The PDK used here is IHP SG13G2 with a modified .lib file: the timing, capacitance and power values were changed, while the .lef, .gds and wire RC files are unchanged. All results below are for the modified .lib, and differ from what the original PDK gives.

===== config.mk =====
export PLATFORM = ihp-sg13g2
export DESIGN_NAME = pipe_stage_reg
export DESIGN_NICKNAME = d
export VERILOG_FILES = /design/src/rtl/pipe_stage_reg.sv
export SDC_FILE = /design/constraint.sdc
export NUM_CORES = 1
export LEC_CHECK = 0
export ABC_CLOCK_PERIOD_IN_PS = 3400
export BUFFER_PORTS_ARGS = -buffer_cell sg13g2_buf_2
export CORE_MARGIN = 20
export CORE_UTILIZATION = 30
export CTS_CLUSTER_DIAMETER = 60
export DETAILED_ROUTE_END_ITERATION = 10
export GPL_TIMING_DRIVEN = 0
export LIB_FILES = /design/modified/sg13g2_stdcell_typ_1p20V_25C.lib
export MAX_ROUTING_LAYER = Metal4
export PLACE_DENSITY = 0.44
export SYNTH_ARGS = -nofsm -noshare
export SYNTH_HDL_FRONTEND = slang
export SYNTH_SLANG_ARGS = --single-unit

===== constraint.sdc =====
create_clock -name clk -period 3.4 [get_ports clk]
set_clock_uncertainty 0.05 [all_clocks]
set_input_delay 0.68 -clock clk [delete_from_list [all_inputs] [get_ports clk]]
set_output_delay 0.68 -clock clk [all_outputs]
set_load 0.05 [all_outputs]

===== src/rtl/pipe_stage_reg.sv =====
// pipe_stage_reg: valid/ready pipeline register between two pipeline stages.
// With SKID_EN=1 a second (skid) entry absorbs the one extra beat that can
// arrive while in_ready is registered, so in_ready never depends on out_ready
// combinationally. With SKID_EN=0 the stage is a single register and in_ready
// is derived combinationally from the downstream handshake.
// out_valid, out_data and occupancy always come straight from flops; an
// empty or flushed stage drives NOP_PAYLOAD on out_data.
module pipe_stage_reg #(
    parameter int unsigned          DATA_W      = 96,
    parameter int unsigned          SKID_EN     = 1,
    parameter logic [DATA_W-1:0]    NOP_PAYLOAD = {DATA_W{1'b0}}
) (
    input  logic                clk,
    input  logic                rst,
    input  logic                flush,
    input  logic                in_valid,
    output logic                in_ready,
    input  logic [DATA_W-1:0]   in_data,
    output logic                out_valid,
    input  logic                out_ready,
    output logic [DATA_W-1:0]   out_data,
    output logic [1:0]          occupancy
);

    typedef enum logic [1:0] {
        ST_EMPTY = 2'd0,
        ST_FULL  = 2'd1,
        ST_SKID  = 2'd2
    } state_t;

    state_t              state_r;
    logic [DATA_W-1:0]   main_data_r;
    logic [DATA_W-1:0]   skid_data_r;
    logic                out_valid_r;
    logic                in_ready_r;
    logic [1:0]          occupancy_r;

    logic                in_xfer_s;
    logic                out_xfer_s;

    // Handshake decode: a beat moves only when both sides agree this cycle.
    assign in_xfer_s  = in_valid && in_ready;
    assign out_xfer_s = out_valid_r && out_ready;

    // Skid mode presents the registered ready; single-register mode lets a
    // consuming downstream make room in the same cycle.
    assign in_ready  = (SKID_EN != 0) ? in_ready_r : (!out_valid_r || out_ready);
    assign out_valid = out_valid_r;
    assign out_data  = main_data_r;
    assign occupancy = occupancy_r;

    // Stage state machine: reset and flush both drop every held entry,
    // reset wins when both are asserted (the result is the same).
    always_ff @(posedge clk) begin
        if (rst || flush) begin
            state_r     <= ST_EMPTY;
            main_data_r <= NOP_PAYLOAD;
            skid_data_r <= NOP_PAYLOAD;
            out_valid_r <= 1'b0;
            in_ready_r  <= 1'b1;
            occupancy_r <= 2'd0;
        end else begin
            case (state_r)
                ST_EMPTY: begin
                    if (in_xfer_s) begin
                        state_r     <= ST_FULL;
                        main_data_r <= in_data;
                        out_valid_r <= 1'b1;
                        in_ready_r  <= 1'b1;
                        occupancy_r <= 2'd1;
                    end else begin
                        state_r     <= ST_EMPTY;
                    end
                end
                ST_FULL: begin
                    if (in_xfer_s && out_xfer_s) begin
                        // Streaming: replace the departing entry in place.
                        main_data_r <= in_data;
                    end else if (in_xfer_s) begin
                        // Downstream stalled: park the new beat behind main
                        // so it leaves second and order is preserved.
                        if (SKID_EN != 0) begin
                            state_r     <= ST_SKID;
                            skid_data_r <= in_data;
                            in_ready_r  <= 1'b0;
                            occupancy_r <= 2'd2;
                        end else begin
                            state_r     <= ST_FULL;
                        end
                    end else if (out_xfer_s) begin
                        state_r     <= ST_EMPTY;
                        main_data_r <= NOP_PAYLOAD;
                        out_valid_r <= 1'b0;
                        occupancy_r <= 2'd0;
                    end else begin
                        state_r     <= ST_FULL;
                    end
                end
                ST_SKID: begin
                    if (out_xfer_s) begin
                        state_r     <= ST_FULL;
                        main_data_r <= skid_data_r;
                        skid_data_r <= NOP_PAYLOAD;
                        in_ready_r  <= 1'b1;
                        occupancy_r <= 2'd1;
                    end else begin
                        state_r     <= ST_SKID;
                    end
                end
                default: begin
                    state_r     <= ST_EMPTY;
                    main_data_r <= NOP_PAYLOAD;
                    skid_data_r <= NOP_PAYLOAD;
                    out_valid_r <= 1'b0;
                    in_ready_r  <= 1'b1;
                    occupancy_r <= 2'd0;
                end
            endcase
        end
    end

endmodule


===== ihp-sg13g2_excerpts/config.mk =====
# Excerpt of ihp-sg13g2/config.mk
# The design's config.mk overrides what is set with ?=.
export DONT_USE_CELLS += \
sg13g2_lgcp_1 \
sg13g2_sighold \
sg13g2_slgcp_1 \
sg13g2_dfrbp_2
export MIN_ROUTING_LAYER    ?= Metal2
export MAX_ROUTING_LAYER    ?= Metal5

===== ihp-sg13g2_excerpts/tech.lef =====
# Excerpt of ihp-sg13g2/lef/sg13g2_tech.lef
LAYER Metal1
  TYPE ROUTING ;
  DIRECTION HORIZONTAL ;
  PITCH 0.42 ;
  WIDTH 0.16 ;
END Metal1
LAYER Metal2
  TYPE ROUTING ;
  DIRECTION VERTICAL ;
  PITCH 0.48 ;
  WIDTH 0.20 ;
END Metal2
LAYER Metal3
  TYPE ROUTING ;
  DIRECTION HORIZONTAL ;
  PITCH 0.42 ;
  WIDTH 0.20 ;
END Metal3
LAYER Metal4
  TYPE ROUTING ;
  DIRECTION VERTICAL ;
  PITCH 0.48 ;
  WIDTH 0.20 ;
END Metal4
LAYER Metal5
  TYPE ROUTING ;
  DIRECTION HORIZONTAL ;
  PITCH 0.42 ;
  WIDTH 0.20 ;
END Metal5
# Excerpt of ihp-sg13g2/lef/sg13g2_stdcell.lef
SITE CoreSite
  CLASS CORE ;
  SIZE 0.48 BY 3.78 ;
END CoreSite

===== ihp-sg13g2_excerpts/setRC.tcl =====
# Excerpt of ihp-sg13g2/setRC.tcl
# kohm/um and pF/um, for estimates until the routed wires are extracted.
set_layer_rc -layer Metal2 -resistance 2.53519E-03 -capacitance 1.69121E-04
set_layer_rc -layer Metal3 -resistance 1.54329E-03 -capacitance 1.82832E-04
set_layer_rc -layer Metal4 -resistance 6.31424E-04 -capacitance 1.66454E-04
set_layer_rc -layer Metal5 -resistance 6.84051E-04 -capacitance 8.57431E-05
set_wire_rc -signal -resistance 2.07259E-03 -capacitance 1.73072E-04
set_wire_rc -clock -resistance 2.48603E-03 -capacitance 1.44812E-04

===== ihp-sg13g2_excerpts/modified/cells.lib =====
/* modified .lib (not the original values) */
/* An excerpt, not the whole library; the values are the modified ones that the flow read. It holds,
   for a selection of cell families, the type with the most total area after synthesis of the first
   run. It also covers part of the worst setup path after layout of the first run. Delay tables are
   given for some arcs of that path, cut to the rows and columns near its slews and loads. Where
   several tables fit an arc's edges, the slowest sets its delay; tables that set no delay on this
   path are left out. Further tables are examples, with their first few index points only. Other
   cells, attributes and tables are omitted. */
/* /design/modified/sg13g2_stdcell_typ_1p20V_25C.lib (modified) */
library (sg13g2_stdcell_typ_1p20V_25C) {
  delay_model : table_lookup;
  capacitive_load_unit (1,pf);
  leakage_power_unit : "1pW";
  time_unit : "1ns";
  voltage_unit : "1V";
  nom_voltage : 1.2;
  power_lut_template (POWER_7x7ds1) {
    variable_1 : input_transition_time;
    variable_2 : total_output_net_capacitance;
  }
  lu_table_template (TIMING_DELAY_7x7ds1) {
    variable_1 : input_net_transition;
    variable_2 : total_output_net_capacitance;
  }
  power_lut_template (passive_POWER_7x1ds1) {
    variable_1 : input_transition_time;
  }
  cell (sg13g2_a21oi_1) {
    area : 9.072;
    cell_leakage_power : 59.528;
    pin (Y) {
      direction : "output";
      function : "!((A1*A2)+B1)";
    }
    pin (A1) {
      direction : "input";
      capacitance : 0.00355643;
    }
    pin (A2) {
      direction : "input";
      capacitance : 0.0035984;
    }
    pin (B1) {
      direction : "input";
      capacitance : 0.00339638;
    }
  }
  cell (sg13g2_a22oi_1) {
    area : 10.8486;
    pin (Y) {
      direction : "output";
      function : "!((A1*A2)+(B1*B2))";
      timing () {
        related_pin : "A1";
        timing_sense : negative_unate;
        timing_type : combinational;
        when : "(A2 * B1)";
        cell_rise (TIMING_DELAY_7x7ds1) {
          index_1 ("0.0186, 0.0966, 0.174");
          index_2 ("0.001, 0.0234");
          values ( \
            "0.0632681, 0.217093", \
            "0.0959728, 0.256062", \
            "0.115421, 0.288497" \
          );
        }
      }
    }
    pin (A1) {
      direction : "input";
      capacitance : 0.00366226;
    }
    pin (A2) {
      direction : "input";
      capacitance : 0.00365291;
    }
    pin (B1) {
      direction : "input";
      capacitance : 0.00358469;
    }
    pin (B2) {
      direction : "input";
      capacitance : 0.00355816;
    }
  }
  cell (sg13g2_and2_1) {
    area : 9.072;
    cell_leakage_power : 74.3094;
    pin (X) {
      direction : "output";
      function : "(A*B)";
      timing () {
        related_pin : "A";
        timing_sense : positive_unate;
        timing_type : combinational;
        cell_rise (TIMING_DELAY_7x7ds1) {
          index_1 ("0.0186, 0.0966");
          index_2 ("0.001, 0.0234");
          values ( \
            "0.0974573, 0.198571", \
            "0.144776, 0.24732" \
          );
        }
      }
      internal_power () {
        related_pin : "B";
        rise_power (POWER_7x7ds1) {
          index_1 ("0.0186, 0.0966");
          index_2 ("0.001, 0.0234");
          values ( \
            "0.00699273, 0.00735288", \
            "0.00677211, 0.00709452" \
          );
        }
      }
    }
    pin (A) {
      direction : "input";
      capacitance : 0.00305107;
    }
    pin (B) {
      direction : "input";
      capacitance : 0.00304334;
    }
  }
  cell (sg13g2_buf_4) {
    area : 14.5152;
    pin (X) {
      direction : "output";
      function : "A";
      timing () {
        related_pin : "A";
        timing_sense : positive_unate;
        timing_type : combinational;
        cell_rise (TIMING_DELAY_7x7ds1) {
          index_1 ("0.0186, 0.0966, 0.174, 0.3294");
          index_2 ("0.001, 0.0936, 0.156");
          values ( \
            "0.102042, 0.21092, 0.274311", \
            "0.162089, 0.27267, 0.335732", \
            "0.204579, 0.318721, 0.38154", \
            "0.267863, 0.389732, 0.45096" \
          );
        }
      }
    }
    pin (A) {
      direction : "input";
      capacitance : 0.00444258;
    }
  }
  cell (sg13g2_buf_8) {
    area : 23.5872;
    cell_leakage_power : 450.249;
    pin (X) {
      direction : "output";
      function : "A";
      timing () {
        related_pin : "A";
        timing_sense : positive_unate;
        timing_type : combinational;
        cell_rise (TIMING_DELAY_7x7ds1) {
          index_1 ("0.174, 0.3294");
          index_2 ("0.001, 0.1872, 0.312");
          values ( \
            "0.170317, 0.279729, 0.342547", \
            "0.221535, 0.337373, 0.399684" \
          );
        }
      }
    }
    pin (A) {
      direction : "input";
      capacitance : 0.0102789;
    }
  }
  cell (sg13g2_dfrbpq_1) {
    area : 48.9888;
    cell_leakage_power : 454.359;
    pin (Q) {
      direction : "output";
      function : "IQ";
      timing () {
        related_pin : "CLK";
        timing_sense : non_unate;
        timing_type : rising_edge;
        cell_rise (TIMING_DELAY_7x7ds1) {
          index_1 ("0.0186, 0.0966");
          index_2 ("0.001, 0.0234, 0.039, 0.0648");
          values ( \
            "0.212584, 0.301316, 0.360226, 0.457969", \
            "0.263681, 0.353195, 0.412262, 0.509519" \
          );
        }
      }
    }
    pin (CLK) {
      direction : "input";
      capacitance : 0.00362828;
      internal_power () {
        rise_power (passive_POWER_7x1ds1) {
          index_1 ("0.0186, 0.0966, 0.174");
          values ( \
            "0.0107154, 0.0103407, 0.0103663" \
          );
        }
      }
    }
    pin (D) {
      direction : "input";
      capacitance : 0.0018597;
    }
    pin (RESET_B) {
      direction : "input";
      capacitance : 0.00666352;
    }
    ff (IQ,IQN) {
      clear : "RESET_B'";
      clocked_on : "CLK";
      next_state : "D";
    }
  }
  cell (sg13g2_inv_1) {
    area : 5.4432;
    cell_leakage_power : 32.1316;
    pin (Y) {
      direction : "output";
      function : "!(A)";
      timing () {
        related_pin : "A";
        timing_sense : negative_unate;
        timing_type : combinational;
        cell_fall (TIMING_DELAY_7x7ds1) {
          index_1 ("0.0966, 0.174, 0.3294");
          index_2 ("0.001, 0.0234");
          values ( \
            "0.0373031, 0.110779", \
            "0.0473824, 0.142781", \
            "0.06013, 0.19067" \
          );
        }
      }
    }
    pin (A) {
      direction : "input";
      capacitance : 0.00395708;
    }
  }
  cell (sg13g2_mux2_1) {
    area : 18.144;
    cell_leakage_power : 152.73;
    pin (X) {
      direction : "output";
      function : "(!S*A0)+(S*A1)";
      timing () {
        related_pin : "S";
        timing_sense : negative_unate;
        timing_type : combinational;
        when : "(A0 * !A1)";
        cell_fall (TIMING_DELAY_7x7ds1) {
          index_1 ("0.3294, 0.6408, 1.263");
          index_2 ("0.001, 0.0234, 0.039");
          values ( \
            "0.230495, 0.298456, 0.335843", \
            "0.27647, 0.344455, 0.381939", \
            "0.340145, 0.40887, 0.446314" \
          );
        }
      }
      internal_power () {
        related_pin : "S";
        rise_power (POWER_7x7ds1) {
          index_1 ("0.0186, 0.0966, 0.174");
          index_2 ("0.001, 0.0234, 0.039");
          values ( \
            "0.00680758, 0.00709303, 0.00711365", \
            "0.00673907, 0.00701005, 0.00705385", \
            "0.00671567, 0.00693355, 0.00697975" \
          );
        }
      }
    }
    pin (A0) {
      direction : "input";
      capacitance : 0.00264152;
    }
    pin (A1) {
      direction : "input";
      capacitance : 0.00274038;
    }
    pin (S) {
      direction : "input";
      capacitance : 0.00479779;
    }
  }
  cell (sg13g2_nand2_1) {
    area : 7.2576;
    cell_leakage_power : 48.7474;
    pin (Y) {
      direction : "output";
      function : "!(A*B)";
      timing () {
        related_pin : "A";
        timing_sense : negative_unate;
        timing_type : combinational;
        cell_rise (TIMING_DELAY_7x7ds1) {
          index_1 ("0.0186, 0.0966");
          index_2 ("0.001, 0.0234");
          values ( \
            "0.031578, 0.120736", \
            "0.0607508, 0.180023" \
          );
        }
      }
    }
    pin (A) {
      direction : "input";
      capacitance : 0.00268391;
    }
    pin (B) {
      direction : "input";
      capacitance : 0.00276965;
    }
  }
  cell (sg13g2_nor2_1) {
    area : 7.2576;
    cell_leakage_power : 45.6079;
    pin (Y) {
      direction : "output";
      function : "!(A+B)";
      timing () {
        related_pin : "A";
        timing_sense : negative_unate;
        timing_type : combinational;
        cell_rise (TIMING_DELAY_7x7ds1) {
          index_1 ("0.0186, 0.0966, 0.174");
          index_2 ("0.001, 0.0234, 0.039");
          values ( \
            "0.0427869, 0.176375, 0.26795", \
            "0.0669228, 0.208121, 0.300003", \
            "0.0800374, 0.23582, 0.328875" \
          );
        }
      }
    }
    pin (A) {
      direction : "input";
      capacitance : 0.00328393;
    }
    pin (B) {
      direction : "input";
      capacitance : 0.00315258;
    }
  }
  cell (sg13g2_o21ai_1) {
    area : 9.072;
    cell_leakage_power : 54.4552;
    pin (Y) {
      direction : "output";
      function : "!((A1+A2)*B1)";
      timing () {
        related_pin : "A1";
        timing_sense : negative_unate;
        timing_type : combinational;
        cell_rise (TIMING_DELAY_7x7ds1) {
          index_1 ("0.0186, 0.0966");
          index_2 ("0.001, 0.0234, 0.039");
          values ( \
            "0.082215, 0.275061, 0.40711", \
            "0.117278, 0.314919, 0.447317" \
          );
        }
      }
    }
    pin (A1) {
      direction : "input";
      capacitance : 0.00306811;
    }
    pin (A2) {
      direction : "input";
      capacitance : 0.00303995;
    }
    pin (B1) {
      direction : "input";
      capacitance : 0.00292076;
    }
  }
  cell (sg13g2_or2_1) {
    area : 9.072;
    cell_leakage_power : 56.2985;
    pin (X) {
      direction : "output";
      function : "(A+B)";
      timing () {
        related_pin : "A";
        timing_sense : positive_unate;
        timing_type : combinational;
        cell_rise (TIMING_DELAY_7x7ds1) {
          index_1 ("0.0186, 0.0966");
          index_2 ("0.001, 0.0234");
          values ( \
            "0.0648217, 0.140692", \
            "0.10756, 0.184032" \
          );
        }
      }
    }
    pin (A) {
      direction : "input";
      capacitance : 0.00239469;
    }
    pin (B) {
      direction : "input";
      capacitance : 0.00222821;
    }
  }
  cell (sg13g2_tiehi) {
    area : 7.2576;
    cell_leakage_power : 34.259;
    pin (L_HI) {
      direction : "output";
      function : "1";
    }
  }
  cell (sg13g2_xor2_1) {
    area : 14.5152;
    cell_leakage_power : 166.335;
    pin (X) {
      direction : "output";
      function : "(A^B)";
      timing () {
        related_pin : "A";
        timing_sense : non_unate;
        timing_type : combinational;
        cell_rise (TIMING_DELAY_7x7ds1) {
          index_1 ("0.0186, 0.0966");
          index_2 ("0.001, 0.0234, 0.039");
          values ( \
            "0.0927874, 0.301254, 0.444032", \
            "0.137997, 0.353552, 0.496795" \
          );
        }
      }
    }
    pin (A) {
      direction : "input";
      capacitance : 0.00781357;
    }
    pin (B) {
      direction : "input";
      capacitance : 0.00698443;
    }
  }
}

# results with the modified .lib
# After elaboration in Yosys (flattened, before gate mapping)
# Index checks and enable logic that the tools add are counted.
dict set report op_classes {
  eq_ne 11
  muxes 29
  bitwise_logic 2
  reduce_logical 10
}
# operator n
set ops {}
lappend ops {{96-bit two-way mux} 6}
lappend ops {{96-bit case mux with 3 select lines} 2}
lappend ops {{2-bit two-way mux} 8}
lappend ops {{4-bit AND reduction} 4}
lappend ops {{2-bit inequality test (second input constant)} 6}
lappend ops {{2-bit case mux with 3 select lines} 2}
lappend ops {{1-bit two-way mux} 9}
lappend ops {{3-bit inequality test (second input constant)} 3}
lappend ops {{1-bit case mux with 3 select lines} 2}
lappend ops {{5-bit AND reduction} 1}
lappend ops {{1-bit logical AND} 3}
lappend ops {{2-bit by 1-bit == test with 1-bit output (second input constant)} 1}
lappend ops {{2-bit == test (second input constant)} 1}
lappend ops {{2-bit zero test} 1}
lappend ops {{1-bit inverter} 2}
lappend ops {{1-bit logical OR} 1}
dict set report totals {
  regBits 198
  input_bits 101
  out_inout_bits 100
  wordCells 58
}

# Longest topological paths before layout
# Gate-level depths: netlist of the first run.
dict set report depth {
  ltp_word 5
  ltp_mapped 8
  ltp_nobuf 4
}

# Worst setup path after synthesis of the first run
# No wires, ideal clock.
dict set report synth_timing {
  path_kind {input to register}
  from {input port in_valid}
  to {register skid_data_r[55]}
  setup_ns 0.167
  arrival_time_ns 1.794
  required_ns 3.183
  slack_ns 1.389
  path_stages 8
  n_path_buf 4
  cell_sequence {buf_8 and2_2 nand2_2 a22oi_1 buf_8 buf_16 buf_16 mux2_1}
}
dict set report synth_via {
  elab_chain_cells 4
}
# item line
set synth_rtl {}
lappend synth_rtl {{start, declared} 16} ;# input logic in_valid,
lappend synth_rtl {{1-bit logical AND (*)} 42} ;# assign in_xfer_s = in_valid && in_ready;
lappend synth_rtl {{1-bit logical AND} 76} ;# if (in_xfer_s && out_xfer_s) begin
lappend synth_rtl {{2-bit inequality test (no source line)} n/a}
lappend synth_rtl {{4-bit AND reduction (no source line) (*)} n/a}
lappend synth_rtl {{end signal, assigned} 84} ;# skid_data_r <= in_data;
lappend synth_rtl {{end, declared} 33} ;# logic [DATA_W-1:0] skid_data_r;
# Every way passes the cells marked *; elsewhere a longest branch is shown, timed or not.
# A chain may end at the register's enable or synchronous reset.

# Worst setup path in the final report of the first run
dict set report layout_timing {
  from {register state_r[0]}
  to {register skid_data_r[59]}
}
dict set report layout_via {
  elab_chain_cells 3
}
# item line
set layout_rtl {}
lappend layout_rtl {{start, declared} 31} ;# state_t state_r;
lappend layout_rtl {{start signal, assigned} 56} ;# state_r <= ST_EMPTY;
lappend layout_rtl {{start signal, assigned} 66} ;# state_r <= ST_FULL;
lappend layout_rtl {{start signal, assigned} 72} ;# state_r <= ST_EMPTY;
lappend layout_rtl {{2-bit by 1-bit == test with 1-bit output (tied with other cells)} 63} ;# case (state_r)
lappend layout_rtl {{2-bit inequality test (no source line) or 1-bit inverter (tied branches)} n/a}
lappend layout_rtl {{4-bit AND reduction (no source line)} n/a}
# Several ways; a longest one is shown, not always the timed one.

# Cells and area after synthesis of the first run, for the excerpt's cell types
# cell n area_um2
set synth_cell_usage {}
lappend synth_cell_usage {dfrbpq_1 198 9699.8}
lappend synth_cell_usage {and2_1 291 2640.0}
lappend synth_cell_usage {mux2_1 90 1633.0}
lappend synth_cell_usage {nand2_1 193 1400.7}
lappend synth_cell_usage {a21oi_1 104 943.5}
lappend synth_cell_usage {o21ai_1 98 889.1}
lappend synth_cell_usage {buf_8 30 707.6}
lappend synth_cell_usage {buf_4 13 188.7}
lappend synth_cell_usage {a22oi_1 6 65.1}
lappend synth_cell_usage {nor2_1 6 43.5}
lappend synth_cell_usage {inv_1 5 27.2}
lappend synth_cell_usage {or2_1 2 18.1}
lappend synth_cell_usage {xor2_1 1 14.5}
lappend synth_cell_usage {tiehi 1 7.3}
lappend synth_cell_usage {{types not in the excerpt (15)} 77 1046.9}
lappend synth_cell_usage {{all cells} 1115 19324.9}

# Cell delays on the worst setup path of the routed design of the first run
# Loads are pin plus wire capacitance. Wire resistance can move a delay away from a plain table lookup.
dict set report layout_path_start {
  path_kind {register to register}
  launch_clk_at_ns 0.6420
}
# cell arc edges input_wire_delay_ns input_transition_ns fanout load_cap_pF cell_delay_ns
set layout_path_arcs {}
lappend layout_path_arcs {dfrbpq_1 {CLK -> Q} {rise -> rise} 0.0000 0.0514 4 0.0237 0.3241}
lappend layout_path_arcs {buf_4 {A -> X} {rise -> rise} 0.0002 0.1388 3 0.0117 0.1982}
lappend layout_path_arcs {buf_1 {A -> X} {rise -> rise} 0.0000 0.0494 8 0.0383 0.2453}
lappend layout_path_arcs {inv_1 {A -> Y} {rise -> fall} 0.0002 0.2323 3 0.0150 0.1199}
lappend layout_path_arcs {a22oi_1 {A1 -> Y} {fall -> rise} 0.0001 0.0912 1 0.0145 0.1895}
lappend layout_path_arcs {buf_8 {A -> X} {rise -> rise} 0.0002 0.1817 6 0.1052 0.2328}
lappend layout_path_arcs {buf_16 {A -> X} {rise -> rise} 0.0009 0.0980 3 0.0316 0.1442}
lappend layout_path_arcs {buf_1 {A -> X} {rise -> rise} 0.0003 0.0364 8 0.1281 0.5955}
lappend layout_path_arcs {buf_16 {A -> X} {rise -> rise} 0.0027 0.7508 3 0.0209 0.3153}
lappend layout_path_arcs {buf_1 {A -> X} {rise -> rise} 0.0002 0.0717 8 0.0586 0.3398}
lappend layout_path_arcs {mux2_1 {S -> X} {rise -> fall} 0.0017 0.3497 1 0.0058 0.2480}
dict set report layout_path_end {
  arrival_time_ns 3.6012
  required_ns 3.8285
  slack_ns 0.2273
}

# results with the modified .lib
==> results of run 1 <==
## layout make-up
cell class | count | area [um2] | share of cell area, %
sequential | 198 | 9700 | 39.3
inverter | 5 | 27.2 | 0.110
tie | 198 | 1440 | 5.82
multi-input combinational | 815 | 7960 | 32.2
buffer | 96 | 1630 | 6.60
clock inverter | 6 | 32.7 | 0.132
timing repair buffer | 283 | 2420 | 9.78
clock buffer | 49 | 1500 | 6.09
## Yosys cell counts (all sizes together)
cell type	number	area (um2)
a21oi	104	943
nor2b	2	18.1
inv	5	27.2
o21ai	98	889
or2	2	18.1
mux2	96	1750
nor2	6	43.5
nand4	2	21.8
and4	1	14.5
dfrbpq	198	9700
nor3	1	9.07
and2	292	2650
a221oi	1	14.5
tiehi	1	7.26
xor2	1	14.5
nand3	2	18.1
nand2b	3	27.2
a22oi	6	65.1
nand2	196	1430
buf	96	1630
nand3b	1	12.7
a21o	1	12.7
## logic make-up (layout without fill, tap and decap cells)
logic type	count (synthesis)	count (layout)
and+or+nand+nor	508	508
other	1	198
DFF	198	198
xor gates and xnor gates	1	1
buffers and inverters	101	439
AOI/OAI and AO/OA	210	210
muxes	96	96
## critical path, cell delays in order, from the launching register on
cell and delay [ns]:
dfrbpq_1 0.32, buf_4 0.20, buf_1 0.25, inv_1 0.12
a22oi_1 0.19, buf_8 0.23, buf_16 0.14, buf_1 0.60
buf_16 0.32, buf_1 0.34, mux2_1 0.25
## layer usage
layer / up-vias / GRT usage, % / part of all wire [%]
Metal5: - / - / 0
Metal3: 58 / 12.5 / 46
Metal4: 0 / 0.0849 / 1.1
Metal1: 4677 / - / -
Metal2: 3703 / 17.5 / 53
## registers in the layout (all words and copies together) (netlist names)
name         cells
skid_data_r     96
out_valid        1
in_ready         1
occupancy        2
state_r          2
out_data        96
## where the power goes
part           switching [mW]  total [mW]  internal (mW)
clock                   0.886        1.86          0.969
combinational           0.401       0.596          0.195
sequential             0.0248        3.15           3.12
total                    1.31        5.60           4.28
## cell usage in the layout (no fill, tap or decap), types with 2 or more instances in the layout
master / n
a21oi_1: 104
a22oi_1: 6
and2_1: 291
buf_1: 103
buf_16: 24
buf_2: 225
buf_4: 13
buf_8: 63
dfrbpq_1: 198
inv_1: 11
mux2_1: 90
mux2_2: 6
nand2_1: 193
nand2_2: 3
nand2b_1: 3
nand3_1: 2
nand4_1: 2
nor2_1: 6
nor2b_1: 2
o21ai_1: 98
or2_1: 2
tiehi: 198
## per-stage QoR
step | setup slack [ns] | cells | hold WS, ns | utilization [%] | area, um2
6_report | 0.227 | 1650 | 0.232 | 39.1 | 24700
5_1_grt | 0.00270 | 1650 | 0.157 | 39.1 | 24700
4_1_cts | 0.0536 | 1650 | 0.174 | 39.1 | 24700
3_5_place_dp | 0.0303 | 1595 | 0.388 | 36.6 | 23200
3_3_place_gp | 1.01 | 1510 | 0.399 | 35.7 | 22600
2_1_floorplan | 1.39 | 1312 | 0.427 | - | 20800
## worst max-delay path by stage
stage | startpoint | to | cells after the start | slack, ns
after global routing | state_r[0]$_SDFFE_PP0P_ | out_data[3]$_SDFFE_PP0P_ | 11 | 0.003
after detailed placement | in_valid | skid_data_r[86]$_SDFFE_PP0P_ | 10 | 0.03
final | state_r[0]$_SDFFE_PP0P_ | skid_data_r[59]$_SDFFE_PP0P_ | 10 | 0.23
after global placement | rst | out_data[3]$_SDFFE_PP0P_ | 7 | 1.01
after CTS | state_r[1]$_SDFFE_PP0P_ | out_data[17]$_SDFFE_PP0P_ | 12 | 0.05
after floorplan | in_valid | skid_data_r[55]$_SDFFE_PP0P_ | 8 | 1.39
==> run_results.csv, run 1 <==
group,metric,value,unit
status,status,"finished with violations",
status,violations,"max-fanout violations",
detailed_routing,vias,8438,
timing,max_slew_margin,70.1,%
detailed_routing,ant_nets,0,
synthesis,synth.distinct_cells,29,
timing,drv_fanout,1,
synthesis,synth_compound_area_share,9.96,%
worst_setup_path,rrSetupSlack,0.23,ns
detailed_routing,drc_errors,0,
worst_setup_path,r2r_end,"skid_data_r[59]$_SDFFE_PP0P_",
finish,finish.net_count,1747,
worst_setup_path,cp.arrival,3.60,ns
detailed_routing,drt_iter0_drc,247,
die,dieWidth,294,um
timing,rsz0062_at_grt,"no",
finish,drive_gt1_share,20.3,%
placed_design,dp_hpwl,38200,um
timing,worst_pin_slew,0.751,ns
clock_network,cts_root_buffer,"buf_8",
worst_setup_path,cp-end-kind,"flip-flop",
die,die_h,294,um
synthesis,synth_comb_area_leader,"simple AND/OR/NAND/NOR gates",
timing,finalSetupTns,0,ns
worst_hold_path,min-delay-start,"in_data[21]",
die,start_util,30.6,%
grt,antenna_found_initial,0,
worst_setup_path,reg2reg_depth,10,
die,taps,0,
worst_hold_path,hold_depth,3,
worst_setup_path,worstSetupStartpointType,"flip-flop",
die,rows,66,
worst_setup_path,critPathRequiredTime,3.83,ns
detailed_routing,first_pass_iters,4,
die,num_io_pins,201,
clock_network,cts_max_level,5,
grt,grt_pass1_wl,70700,um
worst_hold_path,hp-class,"input port to flip-flop",
timing,fmax,0.315,GHz
synthesis,ys_seq_elements,198,
pwr,irDropWorstVdd,11.4,mV
grt,grt_usage,10.3,%
detailed_routing,metal2_length,25900,um
detailed_routing,viasPerCell,5.11,
synthesis,syn-instance-count,1115,
timing,fin_crit_sh,93.3,%
timing,fin_crit,3.17,ns
clock_network,clk_latency,0.64,ns
synthesis,yosys.area_share.simple,22.1,%
finish,insertedDiodeCount,0,
pwr,p_total,5.60,mW
synthesis,yosys_warnings,1,
placed_design,place.gp.congestion,0.645,
synthesis,avgSynthCellArea,17.3,um2
clock_network,clock_path_buffers,3,
synthesis,muxShareOfSynthArea,9.07,%
grt,grt-ovfl-total,0,
pwr,p_per_area,227,mW/mm2
pwr,p_leak,1530,nW
detailed_routing,route.metal3.wl,22600,um
finish,fillers,4080,
clock_network,cts-resized-gates,0,
timing,slew_violations,0,
grt,grt_pass1_vias,9329,
run,cap_violations,0,
placed_design,io_buffers,198,
timing,hold_viol,0,
worst_hold_path,hold_end,"out_data[21]$_SDFFE_PP0P_",
detailed_routing,wl_metal4,523,um
worst_setup_path,r2r_start,"state_r[0]$_SDFFE_PP0P_",
synthesis,synth_xor_area_share,0.0751,%
clock_network,numCtsBuffers,49,
clock_network,clkSinkCount,198,
synthesis,synthesis.area,0.0193,mm2
clock_network,cts_hold_buf,0,
worst_setup_path,critical_path_class,"flip-flop to flip-flop",
die,core,0.0632,mm2
detailed_routing,routedWlPerCell,29.7,um
timing,setup_viol_count_final,0,
worst_setup_path,crit_fanout,8,
synthesis,seq_area_frac_synth,50.2,%
finish,syn2layout_area_growth,27.9,%
clock_network,cts_tree,"built",
grt,grt_max_degree,17,
clock_network,path_clk_slew,0.05,ns
detailed_routing,routed_wl,49000,um
die,die_area,0.0863,mm2
clock_network,cts_setup_buffers,0,
(Power assumes the default switching activity.)
==> run 2, diff against run 1 <==
--- a/config.mk
+++ b/config.mk
@@ -5,6 +5,7 @@
 export SDC_FILE = /design/constraint.sdc
 export NUM_CORES = 1
 export LEC_CHECK = 0
+export ABC_AREA = 1
 export ABC_CLOCK_PERIOD_IN_PS = 3400
 export BUFFER_PORTS_ARGS = -buffer_cell sg13g2_buf_2
 export CORE_MARGIN = 20
# results with the modified .lib
==> run 2 against run 1 <==
Net effect:
- the run still ends with max-fanout violations unresolved
- utilization fell by 0.51 points
- critical endpoint is now skid_data_r[94]$_SDFFE_PP0P_
- die area rose by 8.8%
- cell count rose by 24%
- count of clock-buffer cells in the layout did not move
- critical path type unchanged
- clock power barely moved
- combinational power rose by 37%
- fmax rose by 1.9%
- global-route usage fell by 0.16 points
- area after synthesis rose by 10%
- synthesized cell count rose by 35%
- via count rose by 18%
- sequential share of layout area fell by 3.0 points
==> run_results.csv, run 2 <==
group,metric,value,unit
clock_network,clk_latency,0.64,ns
die,start_util,30.7,%
pwr,switching_share,25.0,%
die,core,0.0694,mm2
placed_design,dp_hpwl,41000,um
grt,grt_pass1_vias,11100,
die,rows,69,
clock_network,clkSinkCount,198,
synthesis,yosys_warnings,1,
timing,fin_crit_sh,91.6,%
placed_design,io_buffers,200,
grt,grt_pass1_wl,77700,um
finish,mostFrequentLayoutCell,"nor2_1",
synthesis,ys_seq_elements,198,
placed_design,placed_cell_area,0.0252,mm2
finish,insertedDiodeCount,0,
detailed_routing,routed_wl,51900,um
worst_setup_path,worstSetupStartpointType,"flip-flop",
synthesis,syn-instance-count,1509,
die,die_area,0.0939,mm2
synthesis,avgSynthCellArea,14.1,um2
timing,slew_violations,0,
timing,setup_viol_count_final,0,
timing,setup_slack,0.286,ns
die,dieWidth,306,um
synthesis,synth_most_common_cell,"nor2_1",
finish,layout_common_cells,"nor2_1, inv_1, buf_2",
pwr,irDropWorstVdd,4.35,mV
worst_setup_path,r2r_end,"skid_data_r[94]$_SDFFE_PP0P_",
detailed_routing,drc_errors,0,
grt,antenna_found_initial,0,
pwr,p_leak,1660,nW
finish,utilization,38.6,%
synthesis,synthesis.area,0.0213,mm2
detailed_routing,route.metal3.wl,24400,um
synthesis,synthTopCellsByCount,"nor2_1, inv_1, dfrbpq_1, nor3_1, nor2b_1",
worst_setup_path,cp.arrival,3.52,ns
synthesis,synth_top_area_share,45.6,%
detailed_routing,vias,9996,
timing,fin_crit,3.11,ns
synthesis,synth_flop_cell,"dfrbpq_1",
timing,max_slew_margin,73.2,%
pwr,p_total,5.86,mW
synthesis,seq_area_frac_synth,45.6,%
finish,drive_gt1_share,23.3,%
detailed_routing,viasPerCell,4.87,
run,cap_violations,0,
synthesis,netlist_top_cells_area,"dfrbpq_1, nor2_1, inv_1, nor3_1, a21oi_2",
timing,hold_viol,0,
clock_network,clock_path_buffers,3,
worst_setup_path,critPathRequiredTime,3.81,ns
pwr,switchingPower,1.46,mW
timing,drv_fanout,1,
worst_setup_path,worstSetupEndpoint,"skid_data_r[94]$_SDFFE_PP0P_",
worst_setup_path,cp-end-kind,"flip-flop",
worst_setup_path,critical_path_class,"flip-flop to flip-flop",
pwr,p_seq_share,54.5,%
grt,grt-ovfl-total,0,
worst_setup_path,r2r_start,"state_r[0]$_SDFFE_PP0P_",
detailed_routing,drt_iter0_drc,304,
pwr,p_clk_share,31.6,%
clock_network,numCtsBuffers,49,
die,die_h,306,um
detailed_routing,wl_metal4,346,um
detailed_routing,routedWlPerCell,25.2,um
pwr,p_per_area,219,mW/mm2
die,taps,0,
detailed_routing,metal2_length,27100,um
synthesis,yosysTopAreaCell,"dfrbpq_1",
clock_network,cts_tree,"built",
grt,grt_usage,10.1,%
finish,finish.net_count,2151,
clock_network,cts_max_level,5,
finish,syn2layout_area_growth,25.6,%
finish,final_area,0.0268,mm2
timing,rsz0062_at_grt,"no",
worst_setup_path,startpoint,"state_r[0]$_SDFFE_PP0P_",
clock_network,cts_setup_buffers,0,
worst_setup_path,reg2reg_depth,13,
clock_network,path_clk_slew,0.05,ns
worst_hold_path,hp-class,"input port to flip-flop",
placed_design,place.gp.congestion,0.643,
synthesis,synth.distinct_cells,20,
placed_design,dpl_worst_slack,-0.522,ns
clock_network,cts_root_buffer,"buf_8",
timing,fmax,0.321,GHz
status,status,"finished with violations",
pwr,cell_internal_pwr,4.40,mW
detailed_routing,first_pass_iters,4,
pwr,share_comb_of_total_power,13.9,%
grt,grt_max_degree,17,
worst_setup_path,crit_fanout,8,
timing,worst_pin_slew,0.672,ns
status,violations,"max-fanout violations",
die,num_io_pins,201,
detailed_routing,ant_nets,0,
worst_setup_path,rrSetupSlack,0.29,ns
-- run 2: cell count changes after synthesis, moves of 19 or more --
cell / delta
nor2_1: +467
inv_1: +295
and2_1: -291
nand2_1: -187
nor3_1: +151
nor2b_1: +98
o21ai_1: -98
a21oi_1: -90
mux2_1: -90
a21oi_2: +84
nor3_2: +47
nor2_2: +26
buf_8: -19
-- run 2: routing by layer --
layer | share of wire [%] | global-route usage, % | vias to the layer above
Metal1 | - | - | 5547
Metal5 | 0 | - | -
Metal3 | 47 | 12.6 | 50
Metal4 | 0.67 | 0 | 0
Metal2 | 52 | 17.0 | 4399
-- run 2: cell families (layout without fill, tap and decap cells) --
group / after synthesis / in the layout / share of synthesized area [%]
compound gates: 98 / 98 / 6.32
buf+inv: 400 / 748 / 15.7
flops: 198 / 198 / 45.6
other cells: 1 / 198 / 0.0341
simple gates: 812 / 812 / 32.4
-- run 2: critical path, stage by stage (launching register included) --
cell,delay [ns]
dfrbpq_1,0.32
nand2_2,0.17
buf_8,0.17
buf_1,0.32
nor2_2,0.14
nor2_2,0.07
nand2_2,0.07
buf_8,0.16
buf_16,0.13
buf_1,0.54
buf_16,0.30
buf_1,0.28
nor2_1,0.10
nor3_2,0.10
-- run 2: repair_timing --
item	CTS	global route
hold buffers	0	0
resized for setup	1	0
endpoints found under the setup margin	56	0
-- run 2: worst min-delay path by stage --
stage,from,to,cells after the start
after floorplan,skid_data_r[0]$_SDFFE_PP0P_,skid_data_r[0]$_SDFFE_PP0P_,2
after global placement,skid_data_r[45]$_SDFFE_PP0P_,skid_data_r[45]$_SDFFE_PP0P_,2
after detailed placement,skid_data_r[53]$_SDFFE_PP0P_,skid_data_r[53]$_SDFFE_PP0P_,2
after CTS,in_data[47],skid_data_r[47]$_SDFFE_PP0P_,5
after global routing,in_data[48],skid_data_r[48]$_SDFFE_PP0P_,5
final,flush,state_r[0]$_SDFFE_PP0P_,4
-- run 2: through the flow --
step | std cells | TNS (ns) | hold WS [ns]
4_1_cts | 2054 | 0 | 0.237
3_3_place_gp | 1906 | 0 | 0.327
5_1_grt | 2054 | 0 | 0.240
2_1_floorplan | 1706 | 0 | 0.315
6_report | 2054 | 0 | 0.291
3_5_place_dp | 1999 | -28.13 | 0.328
-- run 2: layout make-up --
cell class,count,area (um2)
tie,198,1440
clock buffer,49,1500
sequential,198,9700
buffer,97,1690
clock inverter,6,32.7
timing repair buffer,293,2490
fill,4642,42600
multi-input combinational,910,8250
inverter,303,1650
-- run 2: power groups by stage --
| stage | sequential [mW] | combinational, mW | clock, mW |
|---|---|---|---|
| final | 3.20 | 0.817 | 1.85 |
| after global routing | 3.20 | 0.911 | 2.00 |
| after CTS | 3.20 | 0.835 | 1.91 |
| after detailed placement | 3.24 | 0.839 | 0 |
| after global placement | 3.24 | 0.793 | 0 |
| after floorplan | 3.34 | 0.472 | 0 |
==> run 3, diff against run 2 <==
--- a/config.mk
+++ b/config.mk
@@ -8,6 +8,7 @@
 export ABC_AREA = 1
 export ABC_CLOCK_PERIOD_IN_PS = 3400
 export BUFFER_PORTS_ARGS = -buffer_cell sg13g2_buf_2
+export CORE_ASPECT_RATIO = 1.75
 export CORE_MARGIN = 20
 export CORE_UTILIZATION = 30
 export CTS_CLUSTER_DIAMETER = 60
# results with the modified .lib
==> run 3 against run 2 <==
Net effect:
- the run still ends with max-fanout violations unresolved
- critical path depth down 1
- setup slack better by 0.19 ns
- count of clock-buffer cells in the layout is the same
- global-route usage hardly changed
- flip-flop and latch count unchanged
- final area increased by 2.7%
- clock power is 33% higher
- via count is 0.40% lower
- die area grew 0.89%
- fmax increased by 6.3%
- hold slack improved by 0.050 ns
- largest cell class unchanged
==> run_results.csv, run 3 (synthesized netlist as in run 2, its figures left out) <==
group,metric,value,unit
status,status,"finished with violations",
status,violations,"max-fanout violations",
timing,setup_viol_count_final,0,
clock_network,cts-resized-gates,1,
worst_setup_path,slowest_stage,"buf_2",
clock_network,path_clk_slew,0.04,ns
placed_design,place.gp.congestion,0.658,
timing,slew_violations,0,
die,die_h,392,um
clock_network,cts_hold_buf,0,
die,rows,92,
worst_setup_path,crit_path_max_incr_delay,0.57,ns
placed_design,dpl_worst_slack,-0.575,ns
timing,rsz0062_at_grt,"no",
detailed_routing,routed_wl,51700,um
detailed_routing,drt_iter0_drc,308,
timing,hold_viol,0,
timing,finalSetupTns,0,ns
detailed_routing,vias,9956,
worst_setup_path,cp-end-kind,"flip-flop",
clock_network,cts_root_buffer,"buf_16",
worst_setup_path,r2r_end,"out_data[3]$_SDFFE_PP0P_",
grt,grt_max_degree,17,
worst_setup_path,worstSetupStartpointType,"flip-flop",
worst_hold_path,hp-class,"flip-flop to flip-flop",
worst_setup_path,crit_chain,"nand2_2, inv_1, nand2_1, nand2_2, buf_8, buf_16, buf_2, buf_16, buf_1, a21oi_2, inv_1, nor2_1",
grt,antenna_found_initial,0,
grt,grt_pass1_vias,10800,
grt,grt-ovfl-total,0,
run,cap_violations,0,
finish,drive_gt1_share,23.4,%
pwr,irDropWorstVdd,5.51,mV
detailed_routing,drc_errors,0,
worst_setup_path,critical_path_class,"flip-flop to flip-flop",
die,dieWidth,241,um
detailed_routing,wl_metal4,811,um
timing,setup_slack,0.471,ns
finish,insertedDiodeCount,0,
die,taps,0,
timing,worst_pin_slew,0.694,ns
clock_network,clk_latency,0.49,ns
clock_network,clkSinkCount,198,
worst_hold_path,hold_depth,2,
timing,fmax,0.341,GHz
worst_setup_path,critical_path.top_delay_family,"buffers and inverters",
timing,fin_crit_sh,86.1,%
finish,fin_cells,2054,
die,start_util,30.4,%
clock_network,cts_setup_buffers,0,
placed_design,dpl.cell_count,1999,
worst_setup_path,cp.arrival,3.20,ns
clock_network,numCtsBuffers,49,
die,die_area,0.0947,mm2
timing,drv_fanout,1,
worst_setup_path,r2r_start,"state_r[0]$_SDFFE_PP0P_",
detailed_routing,top_layer,"Metal4",
finish,syn2layout_area_growth,29.0,%
detailed_routing,first_pass_iters,4,
worst_setup_path,crit_fanout,8,
clock_network,cts_max_level,5,
clock_network,cts_tree,"built",
finish,finish.net_count,2151,
worst_hold_path,hold_end,"skid_data_r[6]$_SDFFE_PP0P_",
clock_network,clock_path_buffers,3,
worst_setup_path,critPathBufInv,7,
detailed_routing,route.metal3.wl,23000,um
pwr,p_per_area,236,mW/mm2
timing,fin_crit,2.93,ns
placed_design,dp_hpwl,41400,um
worst_setup_path,reg2reg_depth,12,
die,num_io_pins,201,
detailed_routing,metal2_length,27900,um
die,core,0.0699,mm2
worst_hold_path,min-delay-start,"skid_data_r[6]$_SDFFE_PP0P_",
finish,mostFrequentLayoutCell,"nor2_1",
pwr,p_leak,1670,nW
placed_design,io_buffers,200,
worst_setup_path,critPathRequiredTime,3.67,ns
detailed_routing,viasPerCell,4.85,
grt,grt_usage,10.1,%
finish,layout_common_cells,"nor2_1, inv_1, buf_2",
grt,grt_pass1_wl,77300,um
worst_setup_path,rrSetupSlack,0.47,ns
detailed_routing,routedWlPerCell,25.2,um
detailed_routing,ant_nets,0,
timing,max_slew_margin,72.3,%
==> run 3: cell types whose count changed in the layout (fill, tap and decap cells not counted) <==
cell	previous run	this run
buf_16	33	66
buf_2	218	220
buf_1	127	125
buf_8	44	11
==> run 3: worst min-delay path: stages, from the launching register on <==
cell and delay (ns):
dfrbpq_1 0.24, nor2_1 0.07, nor3_1 0.04
==> run 3: report_power, final <==
group | switching, mW | internal (mW) | total, mW
Clock | 1.04 | 1.43 | 2.46
Combinational | 0.548 | 0.266 | 0.814
Sequential | 0.0339 | 3.17 | 3.21
Total | 1.62 | 4.86 | 6.48
==> run 3: per-stage QoR <==
| step | hold slack, ns | total power [mW] | utilization (%) | area, um2 |
|---|---|---|---|---|
| global placement | 0.326 | 4.03 | 35.1 | 24500 |
| CTS | 0.343 | 6.56 | 39.3 | 27500 |
| global route | 0.360 | 6.74 | 39.3 | 27500 |
| finish | 0.341 | 6.48 | 39.3 | 27500 |
| floorplan | 0.315 | 3.81 | - | 22700 |
| detailed placement | 0.328 | 4.08 | 36.0 | 25200 |
==> run 3: how the worst max path moves through the flow <==
| stage | depth (start not counted) | endpoint | startpoint | slack [ns] |
|---|---|---|---|---|
| 2_1_floorplan | 11 | skid_data_r[58]$_SDFFE_PP0P_ | in_valid | 1.48 |
| 3_3_place_gp | 6 | skid_data_r[79]$_SDFFE_PP0P_ | rst | 0.86 |
| 3_5_place_dp | 14 | out_data[89]$_SDFFE_PP0P_ | in_valid | -0.58 |
| 4_1_cts | 13 | skid_data_r[82]$_SDFFE_PP0P_ | state_r[0]$_SDFFE_PP0P_ | 0.14 |
| 5_1_grt | 12 | out_data[3]$_SDFFE_PP0P_ | state_r[0]$_SDFFE_PP0P_ | 0.17 |
| 6_report | 12 | out_data[3]$_SDFFE_PP0P_ | state_r[0]$_SDFFE_PP0P_ | 0.47 |
==> run 3: layer usage <==
layer   track usage [%]  up-vias
Metal5                -        -
Metal2             18.2     4325
Metal4                0        0
Metal3             11.7       80
Metal1                -     5551
==> run 3: final cells by class <==
class,instances,area [um2]
Tie cell,198,1440
Fill cell,4635,42500
Sequential cell,198,9700
Clock buffer,49,2220
Timing Repair Buffer,293,2490
Inverter,303,1650
Multi-Input combinational cell,910,8250
Clock inverter,6,32.7
Buffer,97,1690
